`src/rtl/if_fetch_unit.sv`:
```
// Instruction-fetch front end: owns the program counter and runs the imem req/ack
// handshake, presenting pc/instruction pairs to the IF/ID register.
module if_fetch_unit #(
    parameter logic [31:0] RESET_PC = 32'h0000_0000
) (
    input  logic        clk_i,
    input  logic        rst_i,
    input  logic        stall_i,
    input  logic        branch_i,
    input  logic [31:0] branch_target_i,
    output logic        imem_req_o,
    output logic [31:0] imem_addr_o,
    input  logic        imem_ack_i,
    input  logic [31:0] imem_rdata_i,
    output logic [31:0] pc_o,
    output logic [31:0] instr_o,
    output logic        fetch_stall_o
);

    typedef enum logic [1:0] {
        ST_IDLE  = 2'd0,
        ST_FETCH = 2'd1,
        ST_HOLD  = 2'd2,
        ST_DRAIN = 2'd3
    } state_t;

    localparam logic [31:0] RESET_PC_ALIGNED = RESET_PC & 32'hFFFF_FFFC;

    state_t      state_r;
    state_t      state_nxt_s;
    logic [31:0] pc_r;
    logic [31:0] pc_nxt_s;
    logic [31:0] drain_addr_r;
    logic [31:0] drain_addr_nxt_s;
    logic [31:0] ibuf_r;
    logic [31:0] ibuf_nxt_s;
    logic [31:0] target_s;
    logic [31:0] pc_inc_s;

    assign target_s = branch_target_i & 32'hFFFF_FFFC;
    assign pc_inc_s = pc_r + 32'd4;

    // State and datapath registers with asynchronous active-low reset
    always_ff @(posedge clk_i or negedge rst_i) begin
        if (!rst_i) begin
            state_r      <= ST_IDLE;
            pc_r         <= RESET_PC_ALIGNED;
            drain_addr_r <= 32'h0000_0000;
            ibuf_r       <= 32'h0000_0000;
        end else begin
            state_r      <= state_nxt_s;
            pc_r         <= pc_nxt_s;
            drain_addr_r <= drain_addr_nxt_s;
            ibuf_r       <= ibuf_nxt_s;
        end
    end

    // Next-state logic; a redirect outranks both stall and handover
    always_comb begin
        state_nxt_s      = state_r;
        pc_nxt_s         = pc_r;
        drain_addr_nxt_s = drain_addr_r;
        ibuf_nxt_s       = ibuf_r;
        case (state_r)
            ST_IDLE: begin
                state_nxt_s = ST_FETCH;
                if (branch_i) begin
                    pc_nxt_s = target_s;
                end else begin
                    pc_nxt_s = pc_r;
                end
            end
            ST_FETCH: begin
                if (branch_i) begin
                    pc_nxt_s = target_s;
                    if (imem_ack_i) begin
                        state_nxt_s = ST_FETCH;
                    end else begin
                        // The in-flight request must finish at its own address
                        drain_addr_nxt_s = pc_r;
                        state_nxt_s      = ST_DRAIN;
                    end
                end else if (imem_ack_i) begin
                    if (stall_i) begin
                        ibuf_nxt_s  = imem_rdata_i;
                        state_nxt_s = ST_HOLD;
                    end else begin
                        pc_nxt_s    = pc_inc_s;
                        state_nxt_s = ST_FETCH;
                    end
                end else begin
                    state_nxt_s = ST_FETCH;
                end
            end
            ST_HOLD: begin
                if (branch_i) begin
                    pc_nxt_s    = target_s;
                    state_nxt_s = ST_FETCH;
                end else if (!stall_i) begin
                    pc_nxt_s    = pc_inc_s;
                    state_nxt_s = ST_FETCH;
                end else begin
                    state_nxt_s = ST_HOLD;
                end
            end
            ST_DRAIN: begin
                if (branch_i) begin
                    pc_nxt_s    = target_s;
                    state_nxt_s = ST_DRAIN;
                end else if (imem_ack_i) begin
                    state_nxt_s = ST_FETCH;
                end else begin
                    state_nxt_s = ST_DRAIN;
                end
            end
            default: begin
                state_nxt_s = ST_IDLE;
                pc_nxt_s    = RESET_PC_ALIGNED;
            end
        endcase
    end

    // Output decode from the current state
    always_comb begin
        imem_req_o    = 1'b0;
        imem_addr_o   = pc_r;
        pc_o          = pc_r;
        instr_o       = 32'h0000_0000;
        fetch_stall_o = 1'b1;
        case (state_r)
            ST_IDLE: begin
                imem_req_o = 1'b0;
            end
            ST_FETCH: begin
                imem_req_o = 1'b1;
                if (imem_ack_i) begin
                    instr_o       = imem_rdata_i;
                    fetch_stall_o = 1'b0;
                end else begin
                    instr_o       = 32'h0000_0000;
                    fetch_stall_o = 1'b1;
                end
            end
            ST_HOLD: begin
                instr_o       = ibuf_r;
                fetch_stall_o = 1'b0;
            end
            ST_DRAIN: begin
                imem_req_o  = 1'b1;
                imem_addr_o = drain_addr_r;
            end
            default: begin
                imem_req_o = 1'b0;
            end
        endcase
    end

endmodule

```
`config.mk`:
```
export PLATFORM = asap7
export DESIGN_NAME = if_fetch_unit
export DESIGN_NICKNAME = d
export VERILOG_FILES = /design/src/rtl/if_fetch_unit.sv
export SDC_FILE = /design/constraint.sdc
export NUM_CORES = 1
export LEC_CHECK = 0
export BUFFER_PORTS_ARGS = -buffer_cell BUFx2_ASAP7_75t_R
export CORE_UTILIZATION = 55
export CORNER = TC
export DETAILED_ROUTE_END_ITERATION = 7
export GPL_TIMING_DRIVEN = 0
export HOLD_SLACK_MARGIN = 15.0
export MAX_ROUTING_LAYER = M5
export PLACE_DENSITY = 0.81
export SLEW_MARGIN = 15
export SYNTH_ARGS = -nofsm -noshare
export SYNTH_HDL_FRONTEND = slang
export SYNTH_SLANG_ARGS = --single-unit
```
`constraint.sdc`:
```
# times in ps, capacitances in fF
create_clock -name clk_i -period 330 [get_ports clk_i]
set_input_delay 82.5 -clock clk_i [delete_from_list [all_inputs] [get_ports clk_i]]
set_output_delay 82.5 -clock clk_i [all_outputs]
set_load 2 [all_outputs]
```
==> reports/results.ini, run 1 <==
[status]
outcome=finished with violations
failed_checks=setup timing

[final_layout]
layout.nets=981
post-route-util_pct=77.23
diodes=0
final_cell_area_um2=111.5
final_cells=1004
syn2layout_area_growth_pct=35.69
nFillCells=727
drive_above_1_share_pct=41.81

[sta]
clock_skew_ps=4.235
rsz0062_at_grt=true
period_needed_ps=363.9
worstMarginPinSlew_ps=94.72
post-route-period-util_pct=110.3
setup_viol=62
final_max_slew_viol_count=0
hold_viol=0
max_freq_mhz=2748
relSlewSlack_pct=70.40
timing.final.ws_setup_ps=-33.93

[synthesis]
synth.avg_cell_area_um2=0.1340
syn_inst=613
synth-warning-count=1
syn-cell-area_um2=82.16
ys_ff_latch=94
synth_cell_types=34
seq_area_frac_synth_pct=43.37

[global_route]
grt.overflow.total=0
track_usage_pct=17.13
grt_pass1_wl_um=3379
grt_pass1_vias=6898
grt_max_degree=40

[worst_setup_path]
rr_startpoint=pc_o[15]
startpoint=state_r[1]
reg2reg_depth=6
start_kind=flop
reg2reg_to=pc_o[22]
required_ps=248
ff2ff_setup_slack_ps=3
worstSetupPathType=reg2out
cp.arrival_ps=281
critPathMaxFanout=5
cp-end-kind=primary output
cp-endpoint=instr_o[15]

[pwr]
power.density_mw_per_mm2=13330
ir_worst_vdd_v=0.003613
p_leak_uw=0.08462

[detailed_routing]
wl_per_cell_um=2.228
vias_per_cell=7.504
drtIter0Drc=157
vias=7534
ant_nets=0
drc=0
wl_um=2237
first_pass_iters=4

[floorplan]
die_y_um=14.22
rows=44
ios=167
core_um2=144.3
initial_utilization_pct=56.92
die_area_um2=202.3
die_w_um=14.22

[worst_hold_path]
min_path_type=in2async

[clock_network]
clock_path_buffers=2
clk_pin_slew_ps=28
cts_tree=built
cts.sinks=94
postCtsHoldBufs=0
clkLatencyLatePin_ps=66
htree_levels=3
cts_buffers=9
clockRootBuffer=BUFx4

[place]
gp_congestion=0.6672
io_buffers=160
dp_cells=959
place_area_um2=101.4
post-dp-hpwl_um=1586

[run]
max-cap-violations=0

flip-flops by register name, summed over array words and instances, names as in the netlist:
signal / cells
state_r: 2
drain_addr_r: 30
ibuf_r: 32
pc_o: 30
what timing repair did:
item	CTS	global route
gates resized for setup	74	96
setup buffers	14	9
gates cloned	3	4
pin swaps	19	7
setup endpoints to repair	65	69
layout by cell type, fill, tap and decap left out, types with 4 or more instances in the layout:
cell	netlist	routed
NAND2x2	0	25
AND2x2	6	5
BUFx10	0	4
OR3x1	8	8
OA21x2	72	72
OA211x2	6	6
BUFx12f	0	6
NOR2x1	12	11
TIEHIx1	1	94
AND3x1	38	38
OR5x1	7	7
AND4x1	4	4
AO22x1	9	9
DFFASRHQNx1	94	94
BUFx2	51	132
BUFx6f	0	26
AO21x1	60	60
BUFx4	0	9
TIELOx1	1	4
BUFx4f	0	5
OAI22x1	6	6
OR4x1	19	19
OA22x2	5	5
INVx1	77	75
NAND2x1	71	46
BUFx3	2	73
AO32x1	38	38
report_power, final:
part	switching, µW	internal (µW)	leakage (µW)
Clock	111	111	0.00262
Combinational	328	379	0.0652
Sequential	99.8	458	0.0168
layout make-up:
class / count / area [µm²] / area share [%]
multi-input combinational: 388 / 40.90 / 36.69
sequential: 94 / 35.63 / 31.96
timing repair buffer: 191 / 17.25 / 15.47
buffer: 53 / 5.468 / 4.905
tie: 98 / 4.287 / 3.845
inverter: 77 / 3.397 / 3.047
tap: 88 / 2.566 / 2.302
clock buffer: 14 / 1.910 / 1.713
clock inverter: 1 / 0.07290 / 0.06539
cells by family after synthesis:
logic type	share of synthesized area, %
buffers and inverters	8.838
flip-flops	43.37
XOR/XNOR	0.1952
AND/OR/NAND/NOR	19.22
other	0.1065
AO/OA/AOI/OAI	28.27
synthesized netlist by cell type:
library cell	n	area (µm²)
DFFASRHQNx1	94	35.63
AOI21x1	3	0.3499
INVx1	77	3.368
NAND3x1	1	0.1604
AO22x1	9	1.181
OAI22x1	6	0.8748
TIELOx1	1	0.04374
OA211x2	6	0.6998
BUFx2	51	3.718
OAI21x1	3	0.3499
BUFx3	2	0.1750
AO21x1	60	5.249
NOR2x1	12	1.050
AND2x2	6	0.5249
OR2x2	3	0.2624
AND5x1	2	0.2333
AOI211x1	2	0.3499
AO222x2	1	0.1750
AO32x1	38	4.432
OR3x1	8	0.6998
XOR2x2	1	0.1604
AO221x1	3	0.4374
OR5x1	7	0.8165
OR4x1	19	1.939
NOR3x1	1	0.1604
AOI221x1	3	0.6124
AO22x2	1	0.1458
AND4x1	4	0.4082
AOI22x1	2	0.2916
NAND2x1	71	6.211
OA21x2	72	7.348
AND3x1	38	3.324
TIEHIx1	1	0.04374
OA22x2	5	0.7290
through the flow:
stage | setup TNS [ps] | power, µW | setup WS [ps] | hold slack (ps)
after detailed placement | -967.0 | 1132 | -32.95 | 70.36
after global placement | -920.2 | 1119 | -32.77 | 70.01
after floorplan | 0 | 968.7 | 11.90 | 61.34
final | -1790 | 1486 | -33.93 | 19.85
after global routing | -2514 | 1529 | -44.42 | 19.07
after CTS | -2014 | 1386 | -34.91 | 21.77
routing by layer:
| metal | GRT usage (%) | part of all wire (%) | wire, µm | vias to the layer above |
|---|---|---|---|---|
| M1 | - | - | - | 2667 |
| M2 | 29.08 | 32 | 722 | 3988 |
| M3 | 26.83 | 50 | 1111 | 760 |
| M4 | 4.150 | 13 | 295 | 119 |
| M5 | 4.330 | 4.8 | 107 | 0 |
| M6 | - | 0 | 0 | 0 |
| M7 | - | 0 | 0 | - |
worst min path at each step:
| stage | endpoint | slack (ps) | cells after the start |
|---|---|---|---|
| 2_1_floorplan | drain_addr_r[10] | 61 | 0 |
| 3_3_place_gp | ibuf_r[20] | 70 | 2 |
| 3_5_place_dp | ibuf_r[19] | 70 | 2 |
| 4_1_cts | drain_addr_r[27] | 22 | 1 |
| 5_1_grt | drain_addr_r[27] | 19 | 1 |
| 6_report | drain_addr_r[27] | 20 | 1 |
worst max-delay path, cell delays in order (launching register included):
cell,delay (ps)
DFFASRHQNx1,70
AND2x2,30
AND2x4,22
BUFx12f,21
BUFx12f,19
AO32x1,30
BUFx3,21
Note: power is estimated with default switching activity, not from simulation.
==> run 2, diff against run 1 <==
--- a/config.mk
+++ b/config.mk
@@ -6,13 +6,14 @@
 export NUM_CORES = 1
 export LEC_CHECK = 0
 export BUFFER_PORTS_ARGS = -buffer_cell BUFx2_ASAP7_75t_R
-export CORE_UTILIZATION = 55
+export CORE_MARGIN = 2
+export CORE_UTILIZATION = 59
 export CORNER = TC
 export DETAILED_ROUTE_END_ITERATION = 7
 export GPL_TIMING_DRIVEN = 0
 export HOLD_SLACK_MARGIN = 15.0
 export MAX_ROUTING_LAYER = M5
-export PLACE_DENSITY = 0.81
+export PLACE_DENSITY = 0.86
 export SLEW_MARGIN = 15
 export SYNTH_ARGS = -nofsm -noshare
 export SYNTH_HDL_FRONTEND = slang
==> constraint.sdc (replaced) <==
# times in ps, capacitances in fF
create_clock -name clk_i -period 430 [get_ports clk_i]
set_input_delay 107.5 -clock clk_i [delete_from_list [all_inputs] [get_ports clk_i]]
set_output_delay 107.5 -clock clk_i [all_outputs]
set_load 2 [all_outputs]
==> run 2 against run 1 <==
Global-route usage down 3.2 points; the run now ends clean; via count down 5.7%; combinational power is 36% lower; clock power shrank 32%; non-clock buffer count shrank 29; count of clock-buffer cells in the layout did not move; critical path depth unchanged.
==> reports/results.ini, run 2 (synthesis results as in run 1) <==
[status]
outcome=complete, no violations

[global_route]
grt_max_degree=40
grt.overflow.total=0
track_usage_pct=13.89
grt_pass1_vias=6532
grt_pass1_wl_um=3425

[worst_setup_path]
critPathSlowestCell=DFFASRHQNx1
required_ps=323
worstSetupPathType=reg2out
rr_startpoint=pc_o[2]
cp-end-kind=primary output
critPathMaxFanout=10
path_common_cell=BUFx2
cp.arrival_ps=303
start_kind=flop
path_cells=BUFx2 > NOR2x2 > BUFx3 > NAND2x1 > OA21x2 > BUFx2
critPathMaxStageDelay_ps=63
startpoint=state_r[0]

[sta]
worstMarginPinSlew_ps=89.32
fin_tns_setup_ps=0
relSlewSlack_pct=72.09
hold_viol=0
post-route-period-util_pct=95.37
final_max_slew_viol_count=0
timing.final.ws_setup_ps=19.89
max_freq_mhz=2438
period_needed_ps=410.1
rsz0062_at_grt=false
clock_skew_ps=3.977
hold_slack_ps=44.09
setup_viol=0

[floorplan]
rows=43
core_um2=136.0
die_w_um=15.80
die_y_um=15.80
die_area_um2=249.6
ios=167
initial_utilization_pct=60.39

[place]
io_buffers=160
gp_congestion=0.6940
dp_slack_ps=16.70
place_area_um2=101.2
post-dp-hpwl_um=1763
dp_cells=957

[final_layout]
syn2layout_area_growth_pct=25.32
multi_input_area_um2=39.23
layout_common_cells=207 x BUFx2, 94 x DFFASRHQNx1, 94 x TIEHIx1, 77 x INVx1, 72 x OA21x2
seqCellArea_um2=35.63
layout.nets=951
regMostFlops=ibuf_r
largest_register_ffs=32
drive_above_1_share_pct=36.72
diodes=0
final_cells=971
nFillCells=748
final_cell_area_um2=103.0
layout_commonest_cell=BUFx2

[clock_network]
clk_pin_slew_ps=26
cts_buffers=9
clockRootBuffer=BUFx4
postCtsHoldBufs=0
clock_path_buffers=2
htree_levels=3
clkLatencyLatePin_ps=65
cts.sinks=94
cts_tree=built

[pwr]
power.density_mw_per_mm2=9896
ir_worst_vdd_v=0.004757
p_leak_uw=0.06981

[worst_hold_path]
min_path_type=in2async

[detailed_routing]
wl_m2_um=692
vias_per_cell=7.316
wl_um=2205
m4_wirelength_um=322
first_pass_iters=4
vias=7104
drtIter0Drc=224
ant_nets=0
wl_per_cell_um=2.271
wl_m3_um=1045
drc=0

[run]
max-cap-violations=0

==> run 2: cell types whose count changed in the layout (fill, tap and decap cells not counted), sizes merged <==
cell | previous run | this run
INV | 78 | 77
NOR2 | 13 | 12
BUF | 258 | 229
==> run 2: layout make-up <==
class,count,share of cell area (%)
flip-flops and latches,94,34.61
tie cells,98,4.163
multi-input cells,387,38.11
inverters,77,3.271
clock buffers,14,1.600
plain buffers,52,3.767
well taps,86,2.436
repair buffers,163,12.05
==> run 2: worst max-delay path: cells and delay by family (launching register included) <==
| family | cells | cell delay (ps) |
|---|---|---|
| simple gates | 2 | 49 |
| compound gates | 1 | 23 |
| flops | 1 | 63 |
| buf+inv | 3 | 98 |
==> run 2: power breakdown <==
| group | switching, µW | leakage (µW) | internal [µW] | total (µW) |
|---|---|---|---|---|
| Sequential | 68.4 | 0.0168 | 351 | 420 |
| Combinational | 226 | 0.0510 | 222 | 449 |
| Clock | 80.8 | 0.00206 | 69.5 | 150 |
==> run 2: final timing paths <==
path	end	slack [ps]	depth (start not counted)
setup / recovery	imem_addr_o[20]	20	6
hold / removal	drain_addr_r[2]	44	1
setup reg to reg	pc_o[22]	90	6
hold reg to reg	ibuf_r[29]	70	2
max in group asynchronous	ibuf_r[26]	308	2
min in group clk_i	pc_o[4]	59	3
==> run 2: stage by stage <==
step | total power (µW) | utilization (%)
after global routing | 1053 | 75.68
after CTS | 1019 | 75.65
final | 1019 | 75.68
after floorplan | 743.4 | -
after global placement | 862.4 | 73.89
after detailed placement | 873.0 | 74.38
==> run 2: routing by layer <==
metal / up-vias / part of all wire [%] / track usage (%)
M7: - / 0 / -
M6: 0 / 0 / -
M5: 0 / 6.6 / 4.444
M4: 115 / 15 / 4.697
M3: 661 / 47 / 21.29
M2: 3723 / 31 / 21.86
M1: 2605 / - / -
==> run 2: what timing repair did <==
action	4_1_cts	5_1_grt
setup buffers	1	0
setup endpoints to repair	32	50
pin swaps	0	0
gates resized for setup	0	5
==> run 3, diff against run 2 <==
--- a/config.mk
+++ b/config.mk
@@ -7,13 +7,13 @@
 export LEC_CHECK = 0
 export BUFFER_PORTS_ARGS = -buffer_cell BUFx2_ASAP7_75t_R
 export CORE_MARGIN = 2
-export CORE_UTILIZATION = 59
+export CORE_UTILIZATION = 55
 export CORNER = TC
 export DETAILED_ROUTE_END_ITERATION = 7
 export GPL_TIMING_DRIVEN = 0
 export HOLD_SLACK_MARGIN = 15.0
 export MAX_ROUTING_LAYER = M5
-export PLACE_DENSITY = 0.86
+export PLACE_DENSITY = 0.81
 export SLEW_MARGIN = 15
 export SYNTH_ARGS = -nofsm -noshare
 export SYNTH_HDL_FRONTEND = slang
==> run 3 against run 2 <==
Die area increased by 5.4%; clock power grew 3%; clock skew up 0.92 ps; total power increased by 0.35%.
==> reports/results.ini, run 3 (synthesis results as in run 1) <==
[sta]
setup_viol=0
clock_skew_ps=4.893
rsz0062_at_grt=false
hold_viol=0
post-route-period-util_pct=97.66
max_freq_mhz=2381
fin_tns_setup_ps=0
relSlewSlack_pct=64.62
final_max_slew_viol_count=0
worstMarginPinSlew_ps=113.2
period_needed_ps=419.9

[worst_setup_path]
cp-endpoint=imem_addr_o[15]
reg2reg_depth=6
start_kind=flop
cp-end-kind=primary output
startpoint=state_r[0]
reg2reg_to=pc_o[22]
cp.arrival_ps=312
rr_startpoint=pc_o[2]
required_ps=323
critPathMaxFanout=10
ff2ff_setup_slack_ps=88
worstSetupPathType=reg2out

[global_route]
grt_pass1_wl_um=3463
grt.overflow.total=0
track_usage_pct=13.18
grt_pass1_vias=6698
grt_max_degree=37

[detailed_routing]
drc=0
wl_um=2233
vias=7223
ant_nets=0
vias_per_cell=7.408
wl_per_cell_um=2.290
first_pass_iters=4
drtIter0Drc=207

[final_layout]
drive_above_1_share_pct=36.75
regMostFlops=ibuf_r
layout_commonest_cell=BUFx2
largest_register_ffs=32
layout.nets=951
final_cell_area_um2=103.1
post-route-util_pct=71.41
diodes=0
syn2layout_area_growth_pct=25.47
layout_common_cells=207 x BUFx2, 94 x DFFASRHQNx1, 94 x TIEHIx1, 77 x INVx1, 72 x OA21x2

[pwr]
totalPowerFinal_uw=1023
ir_worst_vdd_v=0.002386
p_leak_uw=0.06983
power.density_mw_per_mm2=9920

[floorplan]
die_y_um=16.22
ios=167
rows=44
die_area_um2=263.2
die_w_um=16.22
core_um2=144.3
initial_utilization_pct=56.92

[clock_network]
clockRootBuffer=BUFx4
cts_tree=built
cts.sinks=94
clk_pin_slew_ps=27
clock_path_buffers=2
clkLatencyLatePin_ps=67
cts_buffers=9
htree_levels=3

[place]
place_area_um2=101.2
gp_congestion=0.6735
post-dp-hpwl_um=1766
io_buffers=160

[worst_hold_path]
min_path_type=in2async

[run]
max-cap-violations=0

[status]
outcome=complete, no violations

run 3: changes by cell type in the layout (fill, tap and decap cells not counted), sizes merged:
| cell | previous run | this run |
|---|---|---|
| INV | 77 | 79 |
run 3: layer usage:
metal  track usage (%)  routed length (µm)
M7                   -                   0
M6                   -                   0
M5               3.861                 114
M4               5.724                 365
M3               19.57                1057
M2               20.57                 696
run 3: repair_timing:
item	CTS	global route
hold buffers	0	0
gates resized for setup	1	3
setup buffers	1	0
setup endpoints to repair	33	52
hold endpoints to repair	0	0
run 3: critical path, cell delays in order (launching register included):
cell and delay (ps):
DFFASRHQNx1 63, BUFx2 37, NOR2x1 38, BUFx3 43, NAND2x1 17, OA21x2 24, BUFx2 21
run 3: area by class of cell:
| cell class | instances | area, µm² |
|---|---|---|
| fill | 795 | 41.26 |
| multi-input combinational | 387 | 39.18 |
| sequential | 94 | 35.63 |
| timing repair buffer | 163 | 12.41 |
| tie | 98 | 4.287 |
| buffer | 52 | 3.878 |
| inverter | 77 | 3.368 |
| tap | 88 | 2.566 |
| clock buffer | 14 | 1.589 |
| clock inverter | 2 | 0.1750 |
run 3: worst min path at each step:
stage | endpoint | cells past startpoint
6_report | drain_addr_r[31] | 1
5_1_grt | drain_addr_r[31] | 1
4_1_cts | drain_addr_r[31] | 1
3_5_place_dp | ibuf_r[8] | 2
3_3_place_gp | ibuf_r[20] | 2
2_1_floorplan | pc_o[10] | 1
run 3: power breakdown:
group | leakage (µW) | internal [µW] | switching [µW] | total [µW]
Clock | 0.00213 | 68.0 | 86.4 | 154
Combinational | 0.0509 | 222 | 226 | 448
Sequential | 0.0168 | 351 | 68.9 | 420
run 3: metrics by stage:
stage	instances	hold WS [ps]	worst slack, ps
floorplan	709	66.07	68.52
global placement	957	69.95	17.83
detailed placement	959	70.59	16.33
CTS	976	46.27	2.486
global route	975	43.04	0.4206
finish	975	45.59	10.08
